Note: the PDK is modified. The flow below ran on ASAP7 with modified .lib files, in which the cells' delays, pin capacitances and power were randomly rescaled. The results are therefore not those of the original ASAP7. The other PDK files (.lef, .gds, wire RC) are unchanged.

==> config.mk <==
export PLATFORM = asap7
export DESIGN_NAME = univ_shift_reg
export DESIGN_NICKNAME = d
export VERILOG_FILES = /design/src/rtl/shift_pkg.sv /design/src/rtl/shift_word_counter.sv /design/src/rtl/univ_shift_reg.sv
export SDC_FILE = /design/constraint.sdc
export NUM_CORES = 1
export LEC_CHECK = 0
export BUFFER_PORTS_ARGS = -buffer_cell BUFx2_ASAP7_75t_R
export CAP_MARGIN = 20
export CORE_MARGIN = 1
export CORE_UTILIZATION = 47
export CORNER = WC
export CTS_CLUSTER_SIZE = 30
export DETAILED_ROUTE_END_ITERATION = 7
export PLACE_DENSITY = 0.77
export SLEW_MARGIN = 40
export SYNTH_ARGS = -nofsm -noshare
export SYNTH_HDL_FRONTEND = slang
export SYNTH_HIERARCHICAL = 1
export SYNTH_MINIMUM_KEEP_SIZE = 0
export SYNTH_SLANG_ARGS = --single-unit
export WC_NLDM_LIB_FILES = /design/modified/asap7sc7p5t_AO_RVT_SS_nldm_211120.lib /design/modified/asap7sc7p5t_INVBUF_RVT_SS_nldm_220122.lib /design/modified/asap7sc7p5t_OA_RVT_SS_nldm_211120.lib /design/modified/asap7sc7p5t_SIMPLE_RVT_SS_nldm_211120.lib /design/modified/asap7sc7p5t_SEQ_RVT_SS_nldm_220123.lib
==> constraint.sdc <==
# times in ps, capacitances in fF
create_clock -name clk -period 160 [get_ports clk]
set_input_delay 24 -clock clk [delete_from_list [all_inputs] [get_ports clk]]
set_output_delay 24 -clock clk [all_outputs]
set_load 1 [all_outputs]
==> src/rtl/shift_pkg.sv <==
// rtl/shift_pkg.sv - operation encodings and width helper for the universal shift register
package shift_pkg;

    typedef enum logic [2:0] {
        MODE_HOLD = 3'd0,
        MODE_SHL  = 3'd1,
        MODE_SHR  = 3'd2,
        MODE_ASR  = 3'd3,
        MODE_ROL  = 3'd4,
        MODE_ROR  = 3'd5,
        MODE_LOAD = 3'd6,
        MODE_RSVD = 3'd7
    } shift_mode_t;

    function automatic int cnt_width(input int width);
        return $clog2(width + 1);
    endfunction

    function automatic logic is_shift_mode(input shift_mode_t m);
        return (m == MODE_SHL) || (m == MODE_SHR) || (m == MODE_ASR) ||
               (m == MODE_ROL) || (m == MODE_ROR);
    endfunction

endpackage

==> src/rtl/shift_word_counter.sv <==
// rtl/shift_word_counter.sv - counts shifts per word and pulses done after the WIDTH-th shift
module shift_word_counter
    import shift_pkg::*;
#(
    parameter int WIDTH = 8,
    localparam int CW = cnt_width(WIDTH)
) (
    input  logic          clk,
    input  logic          reset,
    input  logic          clear,
    input  logic          inc,
    input  logic          restart,
    output logic [CW-1:0] cnt,
    output logic          done
);

    localparam logic [CW-1:0] LAST = CW'(WIDTH - 1);

    always_ff @(posedge clk) begin
        if (reset || clear) begin
            cnt  <= '0;
            done <= 1'b0;
        end else begin
            done <= 1'b0;
            if (restart) begin
                cnt <= '0;
            end else if (inc) begin
                // Wrap on the last shift so the next shift is shift 1 of a new word
                if (cnt == LAST) begin
                    cnt  <= '0;
                    done <= 1'b1;
                end else begin
                    cnt <= cnt + 1'b1;
                end
            end
        end
    end

endmodule

==> src/rtl/univ_shift_reg.sv <==
// rtl/univ_shift_reg.sv - universal shift/rotate/load register with per-word shift counter
module univ_shift_reg
    import shift_pkg::*;
#(
    parameter int WIDTH = 8,
    localparam int CW = cnt_width(WIDTH)
) (
    input  logic             clk,
    input  logic             reset,
    input  logic             clear,
    input  logic             en,
    input  shift_mode_t      mode,
    input  logic             ser_in_l,
    input  logic             ser_in_r,
    input  logic [WIDTH-1:0] d,
    output logic [WIDTH-1:0] q,
    output logic             ser_out,
    output logic [CW-1:0]    cnt,
    output logic             word_done
);

    logic do_shift;
    logic do_load;

    assign do_shift = en && is_shift_mode(mode);
    assign do_load  = en && (mode == MODE_LOAD);

    always_ff @(posedge clk) begin
        if (reset || clear) begin
            q <= '0;
        end else if (en) begin
            case (mode)
                MODE_SHL:  q <= {q[WIDTH-2:0], ser_in_l};
                MODE_SHR:  q <= {ser_in_r, q[WIDTH-1:1]};
                MODE_ASR:  q <= {q[WIDTH-1], q[WIDTH-1:1]};
                MODE_ROL:  q <= {q[WIDTH-2:0], q[WIDTH-1]};
                MODE_ROR:  q <= {q[0], q[WIDTH-1:1]};
                MODE_LOAD: q <= d;
                default:   q <= q;
            endcase
        end
    end

    // Left-moving modes expose the MSB that is about to leave; all others expose the LSB
    assign ser_out = ((mode == MODE_SHL) || (mode == MODE_ROL)) ? q[WIDTH-1] : q[0];

    shift_word_counter #(.WIDTH(WIDTH)) u_word_counter (
        .clk     (clk),
        .reset   (reset),
        .clear   (clear),
        .inc     (do_shift),
        .restart (do_load),
        .cnt     (cnt),
        .done    (word_done)
    );

endmodule

==> asap7_excerpts/config.mk <==
# Excerpt of asap7/config.mk
# The design's config.mk overrides what is set with ?=.
export DONT_USE_CELLS          = *x1p*_ASAP7* *xp*_ASAP7*
export DONT_USE_CELLS          += SDF* ICG*
export IO_PLACER_H             ?= M4
export IO_PLACER_V             ?= M5
export MIN_ROUTING_LAYER       ?= M2
export MIN_CLK_ROUTING_LAYER   ?= M4
export MAX_ROUTING_LAYER       ?= M7
==> asap7_excerpts/tech.lef <==
# Excerpt of asap7/lef/asap7_tech_1x_201209.lef
LAYER M1
  TYPE ROUTING ;
  DIRECTION VERTICAL ;
  PITCH 0.036 ;
  WIDTH 0.018 ;
END M1
LAYER M2
  TYPE ROUTING ;
  DIRECTION HORIZONTAL ;
  WIDTH 0.018 ;
  PITCH 0.045 0.036 ;
END M2
LAYER M3
  TYPE ROUTING ;
  DIRECTION VERTICAL ;
  PITCH 0.036 ;
  WIDTH 0.018 ;
END M3
LAYER M4
  TYPE ROUTING ;
  DIRECTION HORIZONTAL ;
  PITCH 0.048 ;
  WIDTH 0.024 ;
END M4
LAYER M5
  TYPE ROUTING ;
  DIRECTION VERTICAL ;
  PITCH 0.048 ;
  WIDTH 0.024 ;
END M5
LAYER M6
  TYPE ROUTING ;
  DIRECTION HORIZONTAL ;
  PITCH 0.064 ;
  WIDTH 0.032 ;
END M6
LAYER M7
  TYPE ROUTING ;
  DIRECTION VERTICAL ;
  PITCH 0.064 ;
  WIDTH 0.032 ;
  TYPE ROUTING ;
  DIRECTION VERTICAL ;
END M7
# Excerpt of asap7/lef/asap7sc7p5t_28_R_1x_220121a.lef
SITE asap7sc7p5t
  CLASS CORE ;
  SIZE 0.054 BY 0.270 ;
END asap7sc7p5t
==> asap7_excerpts/setRC.tcl <==
# Excerpt of asap7/setRC.tcl
# kohm/um and fF/um, for estimates until the routed wires are extracted.
set_layer_rc -layer M2 -resistance 4.62311E-02 -capacitance 1.84542E-01
set_layer_rc -layer M3 -resistance 3.63251E-02 -capacitance 1.53955E-01
set_layer_rc -layer M4 -resistance 2.03083E-02 -capacitance 1.89434E-01
set_layer_rc -layer M5 -resistance 1.93005E-02 -capacitance 1.71593E-01
set_layer_rc -layer M6 -resistance 1.18619E-02 -capacitance 1.76146E-01
set_layer_rc -layer M7 -resistance 1.25311E-02 -capacitance 1.47030E-01
set_wire_rc -signal -resistance 3.23151E-02 -capacitance 1.73323E-01
set_wire_rc -clock -resistance 5.13971E-02 -capacitance 1.44549E-01
==> asap7_excerpts/modified/cells.lib <==
/* modified .lib (not the original values) */
/* An excerpt, not the whole library; the values are the modified ones that the flow read. Cells:
   for some kinds of gate, the type with the most total area after synthesis of the first run. Some
   cells of the worst setup path after synthesis of the first run are included. Delay tables are
   given for some arcs of that path, cut to the rows and columns near its slews and loads. The other
   tables are samples, cut to their first index points. All files have the units and conditions of
   the first. Everything else is left out. */
/* /design/modified/asap7sc7p5t_AO_RVT_SS_nldm_211120.lib (modified) */
library (asap7sc7p5t_AO_RVT_SS_nldm_211120) {
  delay_model : table_lookup;
  capacitive_load_unit (1,ff);
  leakage_power_unit : "1pW";
  time_unit : "1ps";
  voltage_unit : "1V";
  input_threshold_pct_fall : 50;
  input_threshold_pct_rise : 50;
  nom_voltage : 0.63;
  output_threshold_pct_fall : 50;
  output_threshold_pct_rise : 50;
  slew_lower_threshold_pct_fall : 10;
  slew_lower_threshold_pct_rise : 10;
  slew_upper_threshold_pct_fall : 90;
  slew_upper_threshold_pct_rise : 90;
  lu_table_template (delay_template_7x7_x1) {
    variable_1 : input_net_transition;
    variable_2 : total_output_net_capacitance;
  }
  power_lut_template (power_template_7x7_x1) {
    variable_1 : input_transition_time;
    variable_2 : total_output_net_capacitance;
  }
  cell (AO21x2_ASAP7_75t_R) {
    area : 0.10206;
    pin (Y) {
      direction : output;
      function : "(A1 * A2) + (B)";
      max_capacitance : 92.16;
      timing () {
        related_pin : "A2";
        timing_sense : positive_unate;
        timing_type : combinational;
        cell_fall (delay_template_7x7_x1) {
          index_1 ("10, 20");
          index_2 ("2.88, 5.76");
          values ( \
            "27.9596, 33.6956", \
            "29.7744, 35.5095" \
          );
        }
      }
    }
    pin (A1) {
      direction : input;
      capacitance : 0.551;
    }
    pin (A2) {
      direction : input;
      capacitance : 0.566764;
    }
    pin (B) {
      direction : input;
      capacitance : 0.567408;
    }
  }
  cell (AOI21x1_ASAP7_75t_R) {
    area : 0.11664;
    leakage_power () {
      value : 1555.54;
    }
    pin (Y) {
      direction : output;
      function : "(!A1 * !B) + (!A2 * !B)";
      max_capacitance : 23.04;
      internal_power () {
        related_pin : "B";
        when : "(!A1 * !A2)";
        rise_power (power_template_7x7_x1) {
          index_1 ("5, 10, 20");
          index_2 ("0.36, 0.72, 1.44");
          values ( \
            "0.124404, 0.125928, 0.127409", \
            "0.12226, 0.123068, 0.125165", \
            "0.119786, 0.120581, 0.121508" \
          );
        }
      }
    }
    pin (A1) {
      direction : input;
      capacitance : 1.10151;
    }
    pin (A2) {
      direction : input;
      capacitance : 0.947327;
    }
    pin (B) {
      direction : input;
      capacitance : 1.14099;
    }
  }
}
/* /design/modified/asap7sc7p5t_INVBUF_RVT_SS_nldm_220122.lib (modified) */
library (asap7sc7p5t_INVBUF_RVT_SS_nldm_211120) {
  lu_table_template (delay_template_7x7_x1) {
    variable_1 : input_net_transition;
    variable_2 : total_output_net_capacitance;
  }
  cell (BUFx3_ASAP7_75t_R) {
    area : 0.08748;
    pin (Y) {
      direction : output;
      function : "A";
      max_capacitance : 92.16;
      timing () {
        related_pin : "A";
        timing_sense : positive_unate;
        timing_type : combinational;
        cell_rise (delay_template_7x7_x1) {
          index_1 ("5, 10");
          index_2 ("5.76, 11.52");
          values ( \
            "18.2847, 25.4936", \
            "19.2932, 26.5055" \
          );
        }
      }
    }
    pin (A) {
      direction : input;
      capacitance : 0.564199;
    }
  }
  cell (BUFx6f_ASAP7_75t_R) {
    area : 0.1458;
    leakage_power () {
      value : 5770.86;
    }
    pin (Y) {
      direction : output;
      function : "A";
      max_capacitance : 184.32;
    }
    pin (A) {
      direction : input;
      capacitance : 1.07447;
    }
  }
  cell (INVx1_ASAP7_75t_R) {
    area : 0.04374;
    leakage_power () {
      value : 693.015;
    }
    pin (Y) {
      direction : output;
      function : "!A";
      max_capacitance : 46.08;
    }
    pin (A) {
      direction : input;
      capacitance : 0.677156;
    }
  }
  cell (INVx2_ASAP7_75t_R) {
    area : 0.05832;
    pin (Y) {
      direction : output;
      function : "!A";
      max_capacitance : 92.16;
      timing () {
        related_pin : "A";
        timing_sense : negative_unate;
        timing_type : combinational;
        cell_fall (delay_template_7x7_x1) {
          index_1 ("10, 20, 40, 80");
          index_2 ("1.44, 2.88");
          values ( \
            "8.89561, 12.2207", \
            "11.9089, 15.7881", \
            "16.0621, 21.4626", \
            "21.6826, 29.357" \
          );
        }
      }
    }
    pin (A) {
      direction : input;
      capacitance : 1.29795;
    }
  }
}
/* /design/modified/asap7sc7p5t_OA_RVT_SS_nldm_211120.lib (modified) */
library (asap7sc7p5t_OA_RVT_SS_nldm_211120) {
  lu_table_template (delay_template_7x7_x1) {
    variable_1 : input_net_transition;
    variable_2 : total_output_net_capacitance;
  }
  cell (OA21x2_ASAP7_75t_R) {
    area : 0.10206;
    leakage_power () {
      value : 4666.92;
    }
    pin (Y) {
      direction : output;
      function : "(A1 * B) + (A2 * B)";
      max_capacitance : 92.16;
      timing () {
        related_pin : "A1";
        timing_sense : positive_unate;
        timing_type : combinational;
        cell_rise (delay_template_7x7_x1) {
          index_1 ("5, 10, 20");
          index_2 ("1.44, 2.88, 5.76");
          values ( \
            "20.5342, 24.4797, 31.3661", \
            "21.5753, 25.5262, 32.4149", \
            "23.9229, 27.855, 34.7489" \
          );
        }
      }
    }
    pin (A1) {
      direction : input;
      capacitance : 0.513005;
    }
    pin (A2) {
      direction : input;
      capacitance : 0.542924;
    }
    pin (B) {
      direction : input;
      capacitance : 0.531608;
    }
  }
}
/* /design/modified/asap7sc7p5t_SIMPLE_RVT_SS_nldm_211120.lib (modified) */
library (asap7sc7p5t_SIMPLE_RVT_SS_nldm_211120) {
  lu_table_template (delay_template_7x7_x1) {
    variable_1 : input_net_transition;
    variable_2 : total_output_net_capacitance;
  }
  power_lut_template (power_template_7x7_x1) {
    variable_1 : input_transition_time;
    variable_2 : total_output_net_capacitance;
  }
  cell (AND2x2_ASAP7_75t_R) {
    area : 0.08748;
    leakage_power () {
      value : 3839.38;
    }
    pin (Y) {
      direction : output;
      function : "(A * B)";
      max_capacitance : 92.16;
      timing () {
        related_pin : "A";
        timing_sense : positive_unate;
        timing_type : combinational;
        cell_rise (delay_template_7x7_x1) {
          index_1 ("5, 10");
          index_2 ("1.44, 2.88");
          values ( \
            "18.9822, 22.7883", \
            "19.9387, 23.743" \
          );
        }
      }
    }
    pin (A) {
      direction : input;
      capacitance : 0.366947;
    }
    pin (B) {
      direction : input;
      capacitance : 0.402118;
    }
  }
  cell (NAND2x1_ASAP7_75t_R) {
    area : 0.08748;
    leakage_power () {
      value : 1591.04;
    }
    pin (Y) {
      direction : output;
      function : "(!A) + (!B)";
      max_capacitance : 46.08;
      timing () {
        related_pin : "A";
        timing_sense : negative_unate;
        timing_type : combinational;
        cell_rise (delay_template_7x7_x1) {
          index_1 ("5, 10");
          index_2 ("0.72, 1.44, 2.88");
          values ( \
            "11.3222, 14.9123, 21.9412", \
            "12.5658, 16.1867, 23.2448" \
          );
        }
      }
      internal_power () {
        related_pin : "B";
        rise_power (power_template_7x7_x1) {
          index_1 ("5, 10");
          index_2 ("0.72, 1.44");
          values ( \
            "0.142447, 0.146903", \
            "0.136597, 0.142176" \
          );
        }
      }
    }
    pin (A) {
      direction : input;
      capacitance : 1.04514;
    }
    pin (B) {
      direction : input;
      capacitance : 1.04462;
    }
  }
  cell (NOR2x1_ASAP7_75t_R) {
    area : 0.08748;
    leakage_power () {
      value : 1623.04;
    }
    pin (Y) {
      direction : output;
      function : "(!A * !B)";
      max_capacitance : 46.08;
      timing () {
        related_pin : "B";
        timing_sense : negative_unate;
        timing_type : combinational;
        cell_rise (delay_template_7x7_x1) {
          index_1 ("10, 20");
          index_2 ("2.88, 5.76");
          values ( \
            "15.1628, 25.2658", \
            "16.8416, 26.9463" \
          );
        }
      }
    }
    pin (A) {
      direction : input;
      capacitance : 0.921401;
    }
    pin (B) {
      direction : input;
      capacitance : 0.936541;
    }
  }
  cell (OR2x2_ASAP7_75t_R) {
    area : 0.08748;
    leakage_power () {
      value : 2118.59;
    }
    pin (Y) {
      direction : output;
      function : "(A) + (B)";
      max_capacitance : 92.16;
    }
    pin (A) {
      direction : input;
      capacitance : 0.539259;
    }
    pin (B) {
      direction : input;
      capacitance : 0.554976;
    }
  }
  cell (OR4x1_ASAP7_75t_R) {
    area : 0.10206;
    pin (Y) {
      direction : output;
      function : "(A) + (B) + (C) + (D)";
      max_capacitance : 46.08;
      timing () {
        related_pin : "A";
        timing_sense : positive_unate;
        timing_type : combinational;
        cell_fall (delay_template_7x7_x1) {
          index_1 ("10, 20");
          index_2 ("0.72, 1.44, 2.88");
          values ( \
            "29.8892, 33.6192, 39.5771", \
            "30.8981, 34.6175, 40.5802" \
          );
        }
      }
    }
    pin (A) {
      direction : input;
      capacitance : 0.631546;
    }
    pin (B) {
      direction : input;
      capacitance : 0.581263;
    }
    pin (C) {
      direction : input;
      capacitance : 0.576672;
    }
    pin (D) {
      direction : input;
      capacitance : 0.598438;
    }
  }
  cell (XNOR2x2_ASAP7_75t_R) {
    area : 0.16038;
    leakage_power () {
      value : 5543.13;
    }
    pin (Y) {
      direction : output;
      function : "(A * B) + (!A * !B)";
      max_capacitance : 92.16;
      timing () {
        related_pin : "A";
        timing_sense : positive_unate;
        timing_type : combinational;
        when : "B";
        cell_rise (delay_template_7x7_x1) {
          index_1 ("5, 10");
          index_2 ("1.44, 2.88");
          values ( \
            "25.1362, 29.7751", \
            "26.1794, 30.8199" \
          );
        }
      }
    }
    pin (A) {
      direction : input;
      capacitance : 0.703709;
    }
    pin (B) {
      direction : input;
      capacitance : 0.669857;
    }
  }
}
/* /design/modified/asap7sc7p5t_SEQ_RVT_SS_nldm_220123.lib (modified) */
library (asap7sc7p5t_SEQ_RVT_SS_nldm_220123) {
  lu_table_template (delay_template_7x7) {
    variable_1 : input_net_transition;
    variable_2 : total_output_net_capacitance;
  }
  power_lut_template (passive_power_template_7x1) {
    variable_1 : input_transition_time;
  }
  cell (DFFHQNx1_ASAP7_75t_R) {
    area : 0.2916;
    leakage_power () {
      value : 3400.1;
    }
    pin (QN) {
      direction : output;
      function : "IQN";
      max_capacitance : 46.08;
      timing () {
        related_pin : "CLK";
        timing_sense : non_unate;
        timing_type : rising_edge;
        cell_rise (delay_template_7x7) {
          index_1 ("5, 10");
          index_2 ("0.72, 1.44");
          values ( \
            "39.9582, 44.3901", \
            "41.0063, 45.4352" \
          );
        }
      }
    }
    pin (CLK) {
      direction : input;
      capacitance : 0.513634;
      internal_power () {
        when : "(!D * !QN)";
        fall_power (passive_power_template_7x1) {
          index_1 ("5, 10, 20");
          values ( \
            "0.361042, 0.359359, 0.356082" \
          );
        }
      }
    }
    pin (D) {
      direction : input;
      capacitance : 0.603435;
    }
    ff (IQN,IQNN) {
      clocked_on : "CLK";
      next_state : "!D";
    }
  }
}
(results with the modified .lib)
# Word level (Yosys, flattened, before mapping)
# Cells that the tools add are included.
# totals
ff_bits	13
in_bits	17
out_inout_bits	14
wordCells	32
# classes
n_addsub	1
n_eq_ne	7
mux	4
n_bitwise	2
n_reduce_logical	14
# ops
cell	count
one-hot mux 8 bit (6 select lines)	1
equality test 3 bit, second input constant	3
equality test 3 x 2 -> 1 bit, second input constant	2
logical OR 1 bit	6
nonzero test 6 bit	1
nonzero test 5 bit	1
adder 4 x 1 -> 4 bit, second input constant	1
equality test 4 x 3 -> 1 bit, second input constant	1
2-to-1 mux 4 bit	1
equality test 3 x 1 -> 1 bit, second input constant	1
AND reduction 3 bit	1
OR reduction 3 bit	1
logical AND 1 bit	2
2-to-1 mux 1 bit	2
NOT 1 bit	2
AND reduction 2 bit	1
OR reduction 2 bit	1

# Logic depth before layout (Yosys ltp)
# Gate-level depths: netlist of the first run.
# depth
ltp_word	8
mapped_depth	7
mapped_depth_nobuf	6

# Modules after synthesis
# The synthesis of the first run kept the hierarchy.
# by_module_without_submodules
mod	instances	cells_each	area_each_um2	seq_area_each_um2
univ_shift_reg	1	88	10.075	2.333
shift_word_counter	1	23	3.251	1.458

# Worst setup path after synthesis of the first run
# Ideal clock, no wire load.
# synth_timing
path_type	input -> register
startpoint	input port mode[2]
endpoint	register u_word_counter.done
setup_ps	15.8
arrival_time_ps	158.0
required_time_ps	144.2
slack_ps	-13.7
cell_stages	7
path_buffers	1
path_cell_list	BUFx3 -> NOR2x1 -> AO21x2 -> NOR2x1 -> INVx2 -> OR4x1 -> NOR2x1
# synth_between
elab_chain_len	8
elab_cells_between_ends	14
cone_classes	6 x eq/ne; 1 x bitwise; 7 x reduce/logical
# synth_rtl
item	line_no	text
start: declaration	univ_shift_reg.sv:12	input shift_mode_t mode,
equality test 3 x 1 -> 1 bit / equality test 3 x 2 -> 1 bit (equally long branches)	shift_pkg.sv:20	return (m == MODE_SHL) || (m == MODE_SHR) || (m == MODE_ASR) ||
logical OR 1 bit (3 in series)	shift_pkg.sv:20	
logical OR 1 bit (*)	shift_pkg.sv:21	(m == MODE_ROL) || (m == MODE_ROR);
logical AND 1 bit (*)	univ_shift_reg.sv:25	assign do_shift = en && is_shift_mode(mode);
named net do_shift	univ_shift_reg.sv:22	logic do_shift;
NOT 1 bit (no line) (*)	-	
OR reduction 3 bit (no line) (*)	-	
end signal: assignment	shift_word_counter.sv:22	done <= 1'b0;
end signal: assignment	shift_word_counter.sv:24	done <= 1'b0;
end signal: assignment	shift_word_counter.sv:31	done <= 1'b1;
end: declaration	shift_word_counter.sv:14	output logic done
# Mark *: on every way through the listed nets, which the timed path passes. The rest lies on a longest branch.
# A chain may end at the register's enable or synchronous reset.

# Worst setup path after layout of the first run
# layout_timing
startpoint	register q[7]
endpoint	output port ser_out
# layout_between
elab_chain_len	1
# layout_rtl
item	line_no	text
start: declaration	univ_shift_reg.sv:16	output logic [WIDTH-1:0] q,
start signal: assignment	univ_shift_reg.sv:33	MODE_SHL: q <= {q[WIDTH-2:0], ser_in_l};
start signal: assignment	univ_shift_reg.sv:34	MODE_SHR: q <= {ser_in_r, q[WIDTH-1:1]};
start signal: assignment	univ_shift_reg.sv:35	MODE_ASR: q <= {q[WIDTH-1], q[WIDTH-1:1]};
2-to-1 mux 1 bit	univ_shift_reg.sv:45	assign ser_out = ((mode == MODE_SHL) || (mode == MODE_ROL)) ? q[WIDTH-1] : q[0];
end: declaration	univ_shift_reg.sv:17	output logic ser_out,
# Every way passes these cells.

# Use of the excerpt's cells after synthesis of the first run
# synth_cells_by_type
cell_type	count	total_area_um2
DFFHQNx1	13	3.791
AOI21x1	8	0.933
NAND2x1	10	0.875
OA21x2	6	0.612
INVx1	13	0.569
NOR2x1	6	0.525
AND2x2	4	0.350
OR2x2	4	0.350
XNOR2x2	2	0.321
BUFx6f	2	0.292
INVx2	2	0.117
AO21x2	1	0.102
OR4x1	1	0.102
BUFx3	1	0.087
types not in the excerpt (16)	38	4.301
all cells	111	13.326

# Cell delays on the worst setup path before layout of the first run
# Ideal clock, no wire load.
# synth_launch
path_type	input -> register
input_arrival_ps	24.0
# synth_path_arcs
cell_type	arc	edges	input_transition_ps	output_load_fF	cell_delay_ps	out_arrival_ps
BUFx3	A -> Y	rise -> rise	0.0	6.43	18.1	42.1
NOR2x1	B -> Y	rise -> fall	20.8	1.11	9.8	51.9
AO21x2	A2 -> Y	fall -> fall	11.0	2.96	28.3	80.2
NOR2x1	B -> Y	fall -> rise	16.8	3.64	19.0	99.1
INVx2	A -> Y	rise -> fall	31.9	1.25	13.8	112.9
OR4x1	A -> Y	fall -> fall	13.4	1.79	35.4	148.3
NOR2x1	A -> Y	fall -> rise	19.8	0.60	9.7	158.0
# synth_capture
arrival_time_ps	158.0
required_time_ps	144.2
slack_ps	-13.7

(results with the modified .lib)
==> impl_results.md, run 1 <==
- Critical R2R Capture: q[0]
- Placed cells: 190
- Port bufs: 30
- Synth Area per Inst: 0.120 sq um
- Crit Path Category: register to output pin
- Die Y: 7.32 microns
- Post-DP HPWL: 228 microns
- Register area share after synthesis: 28.4%
- Insertion delay to the later sink of the worst-skew pair: 35 ps
- Arr. time, crit path: 157 ps
- Asr flop ratio synth: 0%
- DR vias: 1136
- Routed vias/inst: 5.77
- Max Fclk: 5510 MHz
- Ant. Diodes: 0
- Fin nets: 177
- Status: complete, but fails checks
- Core Util, Final: 67.8%
- Final hold violations: 0
- P&R area growth vs syn: 38.2%
- Crit path from: q[7]
- Peak VDD IR: 5.40 mV
- Worst Hold Launch: reset
- DRC errors left: 0
- Non-filler cells, final: 197
- Initial Util: 49.1%
- Crit path to: ser_out
- Netlist cell types: 30
- Clock sink count: 13
- Reg2Reg Setup Slack: -0.6 ps
- Worst Tran Pin Value: 55.8 ps
- RSZ-0062 raised after global routing: true
- Fin area: 18.4 sq um
- I/O pin cnt: 31
- Share of cells above drive strength 1: 56.0%
- GP Congestion: 0.519
- Synth warn: 33
- Critical Path Sink Type: output pin
- Rel. slew slack: 82.6%
- WP data required: 136 ps
- Setup crit start kind: register
- Failing checks: setup timing
- GRT Util Overall: 6.81%
- Min-Delay Path Class: input pin to register
- DIE AREA: 53.6 sq um
- Pins Over Slew Limit: 0
- Total CTS buffers: 3
- Total power: 0.000156 W
- TritonCTS clock tree: done
- Initial DRC count: 29
- Max_cap viols: 0
- Maximum clock path buffer count: 2
- DR WL/cell: 1.43 microns
- PwrDens: 8480 nW/um^2
- Leak pwr: 275 nW
- Most frequent cells in the layout: 32 x BUFx2, 16 x BUFx3, 13 x DFFHQNx1
- Crit path time final: 181 ps
- Final setup viols: 2
- #FFs+latches synth: 13
- Reg-to-reg startpoint: q[7]
- Layout Skew: 2.55 ps
- Final wirelength: 281 microns
- CORE AREA: 27.1 sq um
- Root buf cell: BUFx2
- Synthesized Nets: 128
- Fillers: 152
- Mapped Cells: 111
- Period utilization: 113%
- Placed cell areas: 17.8 sq um
- Maximum net fanout on the critical path: 2
- Reg2Reg Depth: 5
- Initial DRT Pass Iterations: 2
- H-tree Lvls: 1
- Worst-path clk slew: 24 ps
- Placement Setup Slack: -21.8 ps
- Total gr overflow: 0
- ANT nets after route: 0
- First-pass GRT wire length: 463 microns
- Number of global-route vias before repair: 1119
- Core Rows: 19
- Hold Buf Count CTS: 0
- DIE WIDTH: 7.32 microns
- Most common cell after layout, fill and taps aside: BUFx2
- Dominant synthesized flop cell: DFFHQNx1
- Final WS setup: -21.5 ps
- Largest net degree at the start of global routing: 10
- Mapped Area: 13.3 sq um
-- report_power, final --
part	switching, W	total, W	leakage [nW]	internal [W]
Clock	0.0000274	0.0000410	4.57	0.0000136
Combinational	0.0000276	0.0000493	234	0.0000214
Sequential	0.00000230	0.0000658	36.4	0.0000634
-- metal layers --
layer | track usage [%] | vias up | wire (microns)
M5 | 2.30 | 0 | 13
M7 | 0 | - | 0
M4 | 2.74 | 16 | 28
M6 | 0 | 0 | 0
M2 | 14.1 | 584 | 104
M3 | 14.1 | 62 | 135
M1 | - | 474 | -
-- cell families after synthesis --
| logic type | Yosys count | synth area share, % |
|---|---|---|
| flops | 13 | 28.4 |
| xor+xnor | 3 | 3.72 |
| buf+inv | 24 | 11.8 |
| compound gates | 38 | 33.4 |
| simple gates | 33 | 22.6 |
-- per-stage QoR --
step	setup TNS (ps)	hold slack, ps
2_1_floorplan	0	39.9
3_3_place_gp	-216	56.4
3_5_place_dp	-236	56.9
4_1_cts	-22.6	18.7
5_1_grt	-32.1	18.6
6_report	-22.1	18.6
-- registers in the layout, summed over array words and instances (netlist names) --
| signal | flops |
|---|---|
| q | 8 |
| u_word_counter/cnt | 4 |
| u_word_counter/done | 1 |
-- worst min path at each step --
stage	endpoint	cells after the start	slack (ps)
after floorplan	u_word_counter/cnt[1]	2	40
after global placement	u_word_counter/cnt[2]	3	56
after detailed placement	u_word_counter/cnt[2]	3	57
after CTS	u_word_counter/cnt[2]	3	19
after global routing	u_word_counter/cnt[2]	3	19
final	u_word_counter/cnt[2]	3	19
-- critical path, stage by stage (launching register included) --
cell,delay (ps)
DFFHQNx1,54
INVx2,14
OR3x1,24
OA21x2,17
BUFx3,15
-- what timing repair did --
item	CTS	global route
pin swaps	1	3
setup endpoints to repair	3	2
resized for setup	1	1
setup buffers	2	1
-- Yosys cell counts, drive strengths merged (5+ instances only) --
cell type	n	area, sq um
DFFHQN	13	3.79
OA21	6	0.612
AO221	6	0.875
BUF	5	0.569
INV	19	1.01
AND3	5	0.481
OA211	5	0.583
AO21	9	0.802
NAND2	10	0.875
NOR2	6	0.525
AOI21	8	0.933
-- final cells by class --
cell class / instances / area, sq um / share of cell area, %
Clock buffer: 4 / 0.321 / 1.74
Sequential cell: 13 / 3.79 / 20.6
Multi-Input combinational cell: 74 / 8.08 / 43.9
Timing Repair Buffer: 49 / 4.10 / 22.2
Inverter: 19 / 1.02 / 5.54
Tap cell: 38 / 1.11 / 6.02
Note: power is estimated with default switching activity, not from simulation.
==> inputs of run 2 (changes only) <==
--- a/config.mk
+++ b/config.mk
@@ -8,11 +8,12 @@
 export BUFFER_PORTS_ARGS = -buffer_cell BUFx2_ASAP7_75t_R
 export CAP_MARGIN = 20
 export CORE_MARGIN = 1
-export CORE_UTILIZATION = 47
+export CORE_UTILIZATION = 50
 export CORNER = WC
 export CTS_CLUSTER_SIZE = 30
 export DETAILED_ROUTE_END_ITERATION = 7
-export PLACE_DENSITY = 0.77
+export PLACE_DENSITY = 0.78
+export REMOVE_ABC_BUFFERS = 1
 export SLEW_MARGIN = 40
 export SYNTH_ARGS = -nofsm -noshare
 export SYNTH_HDL_FRONTEND = slang
==> constraint.sdc (replaced) <==
# times in ps, capacitances in fF
create_clock -name clk -period 205 [get_ports clk]
set_input_delay 30.75 -clock clk [delete_from_list [all_inputs] [get_ports clk]]
set_output_delay 30.75 -clock clk [all_outputs]
set_load 1 [all_outputs]
(results with the modified .lib)
==> run 2 against run 1 <==
  * The flow now finishes without violations
  * Wire length is 6.4% lower
  * Critical path type is now input pin to output pin
  * Critical path depth rose by 1
  * Clock skew up 0.81 ps
  * Die area shrank 4.4%
  * Global-route usage increased by 0.066 points
==> impl_results.md, run 2 (synthesis results as in run 1) <==
- DIE WIDTH: 7.16 microns (was 7.32 microns)
- Most frequent cells in the layout: 33 x BUFx2, 13 x INVx1, 13 x DFFHQNx1 (was 32 x BUFx2, 16 x BUFx3, 13 x DFFHQNx1)
- TritonCTS clock tree: done (unchanged)
- Worst Tran Pin Value: 60.7 ps (was 55.8 ps)
- M3 Use GR: 13.0% (was 14.1%)
- Critical Path Most Common Cell: BUFx2
- H-tree Lvls: 1 (unchanged)
- Largest net degree at the start of global routing: 14 (was 10)
- Slowest-stage cell, CP: XNOR2x2 (was DFFHQNx1)
- Port bufs: 30 (unchanged)
- Number of global-route vias before repair: 1087 (was 1119)
- Status: finished clean (was complete, but fails checks)
- GRT Util Overall: 6.88% (was 6.81%)
- Leak pwr: 238 nW (was 275 nW)
- Maximum clock path buffer count: 2 (unchanged)
- Post_cts resized: 0 (was 1)
- Die Y: 7.16 microns (was 7.32 microns)
- Grt peak-use layer: M2 (was M3)
- Share of cells above drive strength 1: 49.0% (was 56.0%)
- Reg-to-reg startpoint: q[7] (unchanged)
- Initial Util: 53.4% (was 49.1%)
- Routed vias/inst: 6.15 (was 5.77)
- Clock sink count: 13 (unchanged)
- TNS Setup: 0 ps (was -22.1 ps)
- Root buf cell: BUFx2 (unchanged)
- Fin area: 16.6 sq um (was 18.4 sq um)
- Final WS setup: 12.3 ps (was -21.5 ps)
- Max Fclk: 5190 MHz
- Setup crit start kind: input pin (was register)
- Rel. slew slack: 81.0% (was 82.6%)
- Arr. time, crit path: 162 ps (was 157 ps)
- Post-DP HPWL: 211 microns (was 228 microns)
- Power Internal: 0.0000705 W (was 0.0000985 W)
- P&R area growth vs syn: 24.5% (was 38.2%)
- Placement Setup Slack: 8.12 ps (was -21.8 ps)
- Switching power: 0.0000440 W (was 0.0000574 W)
- DR WL/cell: 1.47 microns (was 1.43 microns)
- Reg2Reg Depth: 5 (unchanged)
- PwrDens: 6920 nW/um^2 (was 8480 nW/um^2)
- DIE AREA: 51.3 sq um (was 53.6 sq um)
- CORE AREA: 24.9 sq um (was 27.1 sq um)
- Worst-path clk slew: 26 ps (was 24 ps)
- Reg2Reg Setup Slack: 45 ps (was -0.6 ps)
- Min-Delay Path Class: input pin to register (unchanged)
- Largest registers: q: 8 flops, u_word_counter/cnt: 4 flops, u_word_counter/done: 1 flops (unchanged)
- Crit Path Category: input pin to output pin (was register to output pin)
- Final wirelength: 263 microns (was 281 microns)
- Insertion delay to the later sink of the worst-skew pair: 35 ps (about the same)
- Sw Ratio: 38.3% (was 36.7%)
- Largest stage delay on the critical path: 48 ps (was 54 ps)
- WP data required: 174 ps (was 136 ps)
- Core Util, Final: 66.5% (was 67.8%)
- First-pass GRT wire length: 457 microns (was 463 microns)
- Maximum net fanout on the critical path: 9 (was 2)
- Placed cell areas: 16.2 sq um (was 17.8 sq um)
- Clk pwr share: 26.1% (was 26.3%)
- Critical R2R Capture: q[0] (unchanged)
- Core Rows: 18 (was 19)
- Total CTS buffers: 3 (unchanged)
- DRC errors left: 0 (unchanged)
- Fin nets: 161 (was 177)
- Max_cap viols: 0 (unchanged)
- Most common cell after layout, fill and taps aside: BUFx2 (unchanged)
- Peak VDD IR: 3.50 mV (was 5.40 mV)
- Period utilization: 94.0%
- Final hold violations: 0 (unchanged)
- GP Congestion: 0.501 (was 0.519)
- Largest reg by FF count: q (unchanged)
- Crit path time final: 193 ps
- Ant. Diodes: 0 (unchanged)
- ANT nets after route: 0 (unchanged)
- M2 global-route usage: 15.3% (was 14.1%)
- Worst Hold Margin: 24.5 ps (was 18.6 ps)
- Combinational power share: 28.6% (was 31.6%)
- Largest register FFs: 8 (unchanged)
- Worst Hold Launch: reset (unchanged)
- Crit path cell chain: BUFx2, XNOR2x2, OR3x1, OA21x2, BUFx2 (was INVx2, OR3x1, OA21x2, BUFx3)
- Crit path from: mode[2] (was q[7])
- Layout Skew: 3.35 ps (was 2.55 ps)
- RSZ-0062 raised after global routing: false (was true)
- Global routing M4 resource utilization: 2.56% (was 2.74%)
- I/O pin cnt: 31 (unchanged)
- Initial DRC count: 45 (was 29)
- Final setup viols: 0 (was 2)
- Pins Over Slew Limit: 0 (unchanged)
- Sequential power share: 45.3% (was 42.1%)
- Initial DRT Pass Iterations: 4 (was 2)
- Total gr overflow: 0 (unchanged)
- Critical Path Sink Type: output pin (unchanged)
- Crit path to: ser_out (unchanged)
- DR vias: 1100 (was 1136)
## run 2: what timing repair did
action | in CTS | in global routing
setup buffers | 1 | 0
endpoints found under the setup margin | 1 | 0
hold buffers | 0 | 0
## run 2: per-stage QoR
step	total power, W	std cells
after floorplan	0.0000759	106
after global placement	0.0000857	174
after detailed placement	0.0000862	174
after CTS	0.000115	179
after global routing	0.000119	179
final	0.000115	179
## run 2: cell type report
class / instances / area [sq um]
clock inverter: 1 / 0.0583
tap: 36 / 1.05
fill: 150 / 8.34
inverter: 19 / 1.01
sequential: 13 / 3.79
clock buffer: 3 / 0.219
multi-input combinational: 74 / 7.96
timing repair buffer: 33 / 2.51
## run 2: critical path, delay by kind of cell
kind            cells  cell delay [ps]
buf+inv             2               40
simple gates        1               26
xor+xnor            1               48
compound gates      1               16
## run 2: routing by layer
| metal | part of all wire (%) | wire length, microns | up-vias |
|---|---|---|---|
| M3 | 46 | 121 | 71 |
| M1 | - | - | 442 |
| M7 | 0 | 0 | - |
| M5 | 5.7 | 15 | 0 |
| M6 | 0 | 0 | 0 |
| M2 | 38 | 100 | 569 |
| M4 | 9.9 | 26 | 18 |
## run 2: worst min path at each step
| stage | to | slack, ps | depth (start not counted) |
|---|---|---|---|
| finish | u_word_counter/cnt[2] | 24 | 3 |
| global route | u_word_counter/cnt[1] | 24 | 3 |
| CTS | u_word_counter/cnt[2] | 24 | 3 |
| detailed placement | u_word_counter/done | 60 | 2 |
| global placement | u_word_counter/done | 59 | 2 |
| floorplan | u_word_counter/cnt[1] | 47 | 2 |
## run 2: power by group through the flow
stage | sequential (W) | clock [W] | combinational [W]
finish | 0.0000520 | 0.0000300 | 0.0000329
global route | 0.0000521 | 0.0000323 | 0.0000349
CTS | 0.0000520 | 0.0000301 | 0.0000330
detailed placement | 0.0000537 | 0 | 0.0000325
global placement | 0.0000537 | 0 | 0.0000321
floorplan | 0.0000533 | 0 | 0.0000226
==> inputs of run 3 (changes only) <==
--- a/config.mk
+++ b/config.mk
@@ -12,6 +12,7 @@
 export CORNER = WC
 export CTS_CLUSTER_SIZE = 30
 export DETAILED_ROUTE_END_ITERATION = 7
+export MAX_ROUTING_LAYER = M5
 export PLACE_DENSITY = 0.78
 export REMOVE_ABC_BUFFERS = 1
 export SLEW_MARGIN = 40
(results with the modified .lib)
==> run 3 against run 2 <==
  * Sequential cell count unchanged
  * Sequential share of layout area down 0.060 points
  * Critical path depth stayed put
  * Die area unchanged
  * Global-route usage up 1.8 points
  * Via count hardly changed
  * Largest cell class unchanged
  * Highest routed layer unchanged
  * First-iteration DRC count shrank 33%
  * Count of clock-buffer cells in the layout up 1
  * Combinational power barely moved
  * Utilization rose by 0.18 points
  * Non-clock buffer count is the same
  * Wire length up 0.76%
==> impl_results.md, run 3 (synthesis results as in run 1) <==
- DR WL/cell: 1.48 microns (was 1.47 microns)
- Routed vias/inst: 6.14 (was 6.15)
- GP Congestion: 0.551 (was 0.501)
- DR WL M3: 120 microns (was 121 microns)
- Rel. slew slack: 82.4% (was 81.0%)
- Port bufs: 30 (unchanged)
- M4 routed WL: 24 microns (was 26 microns)
- Maximum net fanout on the critical path: 9 (unchanged)
- Initial Util: 53.4% (unchanged)
- Insertion delay to the later sink of the worst-skew pair: 35 ps (about the same)
- Pins Over Slew Limit: 0 (unchanged)
- Share of cells above drive strength 1: 49.0% (unchanged)
- DIE AREA: 51.3 sq um (unchanged)
- DRC errors left: 0 (unchanged)
- First-pass GRT wire length: 432 microns (was 457 microns)
- H-tree Lvls: 1 (unchanged)
- RSZ-0062 raised after global routing: false (unchanged)
- Initial DRT Pass Iterations: 3 (was 4)
- Crit path time final: 193 ps (about the same)
- Final setup viols: 0 (unchanged)
- Placed cell areas: 16.2 sq um (unchanged)
- ANT nets after route: 0 (unchanged)
- Layout Skew: 2.27 ps (was 3.35 ps)
- Final wirelength: 265 microns (was 263 microns)
- Largest register FFs: 8 (unchanged)
- Critical Path Most Common Cell: BUFx2 (unchanged)
- Worst Hold Margin: 25.0 ps (was 24.5 ps)
- Period utilization: 94.0% (about the same)
- Largest registers: q: 8 flops, u_word_counter/cnt: 4 flops, u_word_counter/done: 1 flops (unchanged)
- WP data required: 174 ps (about the same)
- Max Fclk: 5190 MHz (about the same)
- M2 WL: 101 microns (was 100 microns)
- Worst Tran Pin Value: 56.3 ps (was 60.7 ps)
- Arr. time, crit path: 162 ps (about the same)
- Status: finished clean (unchanged)
- DR vias: 1099 (was 1100)
- Crit Path Category: input pin to output pin (unchanged)
- Maximum clock path buffer count: 2 (unchanged)
- Most frequent cells in the layout: 33 x BUFx2, 13 x INVx1, 13 x DFFHQNx1 (unchanged)
- Number of global-route vias before repair: 1053 (was 1087)
- Post-DP HPWL: 204 microns (was 211 microns)
- Fin nets: 161 (unchanged)
- P&R area growth vs syn: 24.8% (was 24.5%)
- PwrDens: 7040 nW/um^2 (was 6920 nW/um^2)
- TritonCTS clock tree: done (unchanged)
- Clock sink count: 13 (unchanged)
- CORE AREA: 24.9 sq um (unchanged)
- Post_cts resized: 0 (unchanged)
- Critical Path Sink Type: output pin (unchanged)
- Largest net degree at the start of global routing: 14 (unchanged)
- Slowest-stage cell, CP: XNOR2x2 (unchanged)
- Core Rows: 18 (unchanged)
- Initial DRC count: 30 (was 45)
- Placement Setup Slack: 8.18 ps (was 8.12 ps)
- Total gr overflow: 0 (unchanged)
- Largest stage delay on the critical path: 48 ps (about the same)
- Ant. Diodes: 0 (unchanged)
- Leak pwr: 239 nW (was 238 nW)
- Worst-path clk slew: 24 ps (was 26 ps)
- Final hold violations: 0 (unchanged)
- TNS Setup: 0 ps (unchanged)
- DIE WIDTH: 7.16 microns (unchanged)
- Peak VDD IR: 4.02 mV (was 3.50 mV)
- Largest reg by FF count: q (unchanged)
- Setup crit start kind: input pin (unchanged)
- Total CTS buffers: 3 (unchanged)
- Crit path cell chain: BUFx2, XNOR2x2, OR3x1, OA21x2, BUFx2 (unchanged)
- Max_cap viols: 0 (unchanged)
- Root buf cell: BUFx2 (unchanged)
- Most common cell after layout, fill and taps aside: BUFx2 (unchanged)
- GRT Util Overall: 8.65% (was 6.88%)
- Die Y: 7.16 microns (unchanged)
- Fin area: 16.6 sq um (about the same)
- Final WS setup: 12.4 ps (was 12.3 ps)
- I/O pin cnt: 31 (unchanged)
- Reg2Reg Setup Slack: 48 ps (was 45 ps)
- Min-Delay Path Class: input pin to register (unchanged)
-- run 3: timing repair --
| item | CTS | global route |
|---|---|---|
| endpoints found under the setup margin | 1 | 0 |
| setup buffers | 1 | 0 |
| hold buffers | 0 | 0 |
-- run 3: area by class of cell --
class | count | area (sq um)
clock buffers | 4 | 0.321
fillers | 144 | 8.30
inverters | 19 | 1.01
multi-input cells | 74 | 7.96
flip-flops and latches | 13 | 3.79
well taps | 36 | 1.05
repair buffers | 33 | 2.51
-- run 3: critical path: cells and delay by family --
kind                      cells  cell delay [ps]
AOI/OAI and AO/OA             1               16
xor gates and xnor gates      1               48
buffers and inverters         2               40
and+or+nand+nor               1               26
-- run 3: through the flow --
step | util (%) | instances | total power, W
finish | 66.7 | 179 | 0.000117
floorplan | - | 106 | 0.0000759
CTS | 66.7 | 179 | 0.000117
global placement | 65.1 | 174 | 0.0000857
detailed placement | 65.1 | 174 | 0.0000860
global route | 66.7 | 179 | 0.000121
-- run 3: power by group --
part           internal (W)  switching, W
clock             0.0000106     0.0000217
combinational     0.0000134     0.0000191
sequential        0.0000495    0.00000244
total             0.0000735     0.0000433
-- run 3: final timing paths --
check,from,end,cells after the start
max,mode[2],ser_out,5
min,reset,u_word_counter/cnt[2],3
max reg2reg,q[7],q[0],5
min reg2reg,u_word_counter/cnt[3],u_word_counter/done,2
-- run 3: metal layers --
metal / global-route usage [%] / part of all wire [%]
M5: 4.23 / 7.2
M4: 1.90 / 9.1
M7: - / 0
M2: 14.0 / 38
M3: 12.5 / 45
M6: - / 0
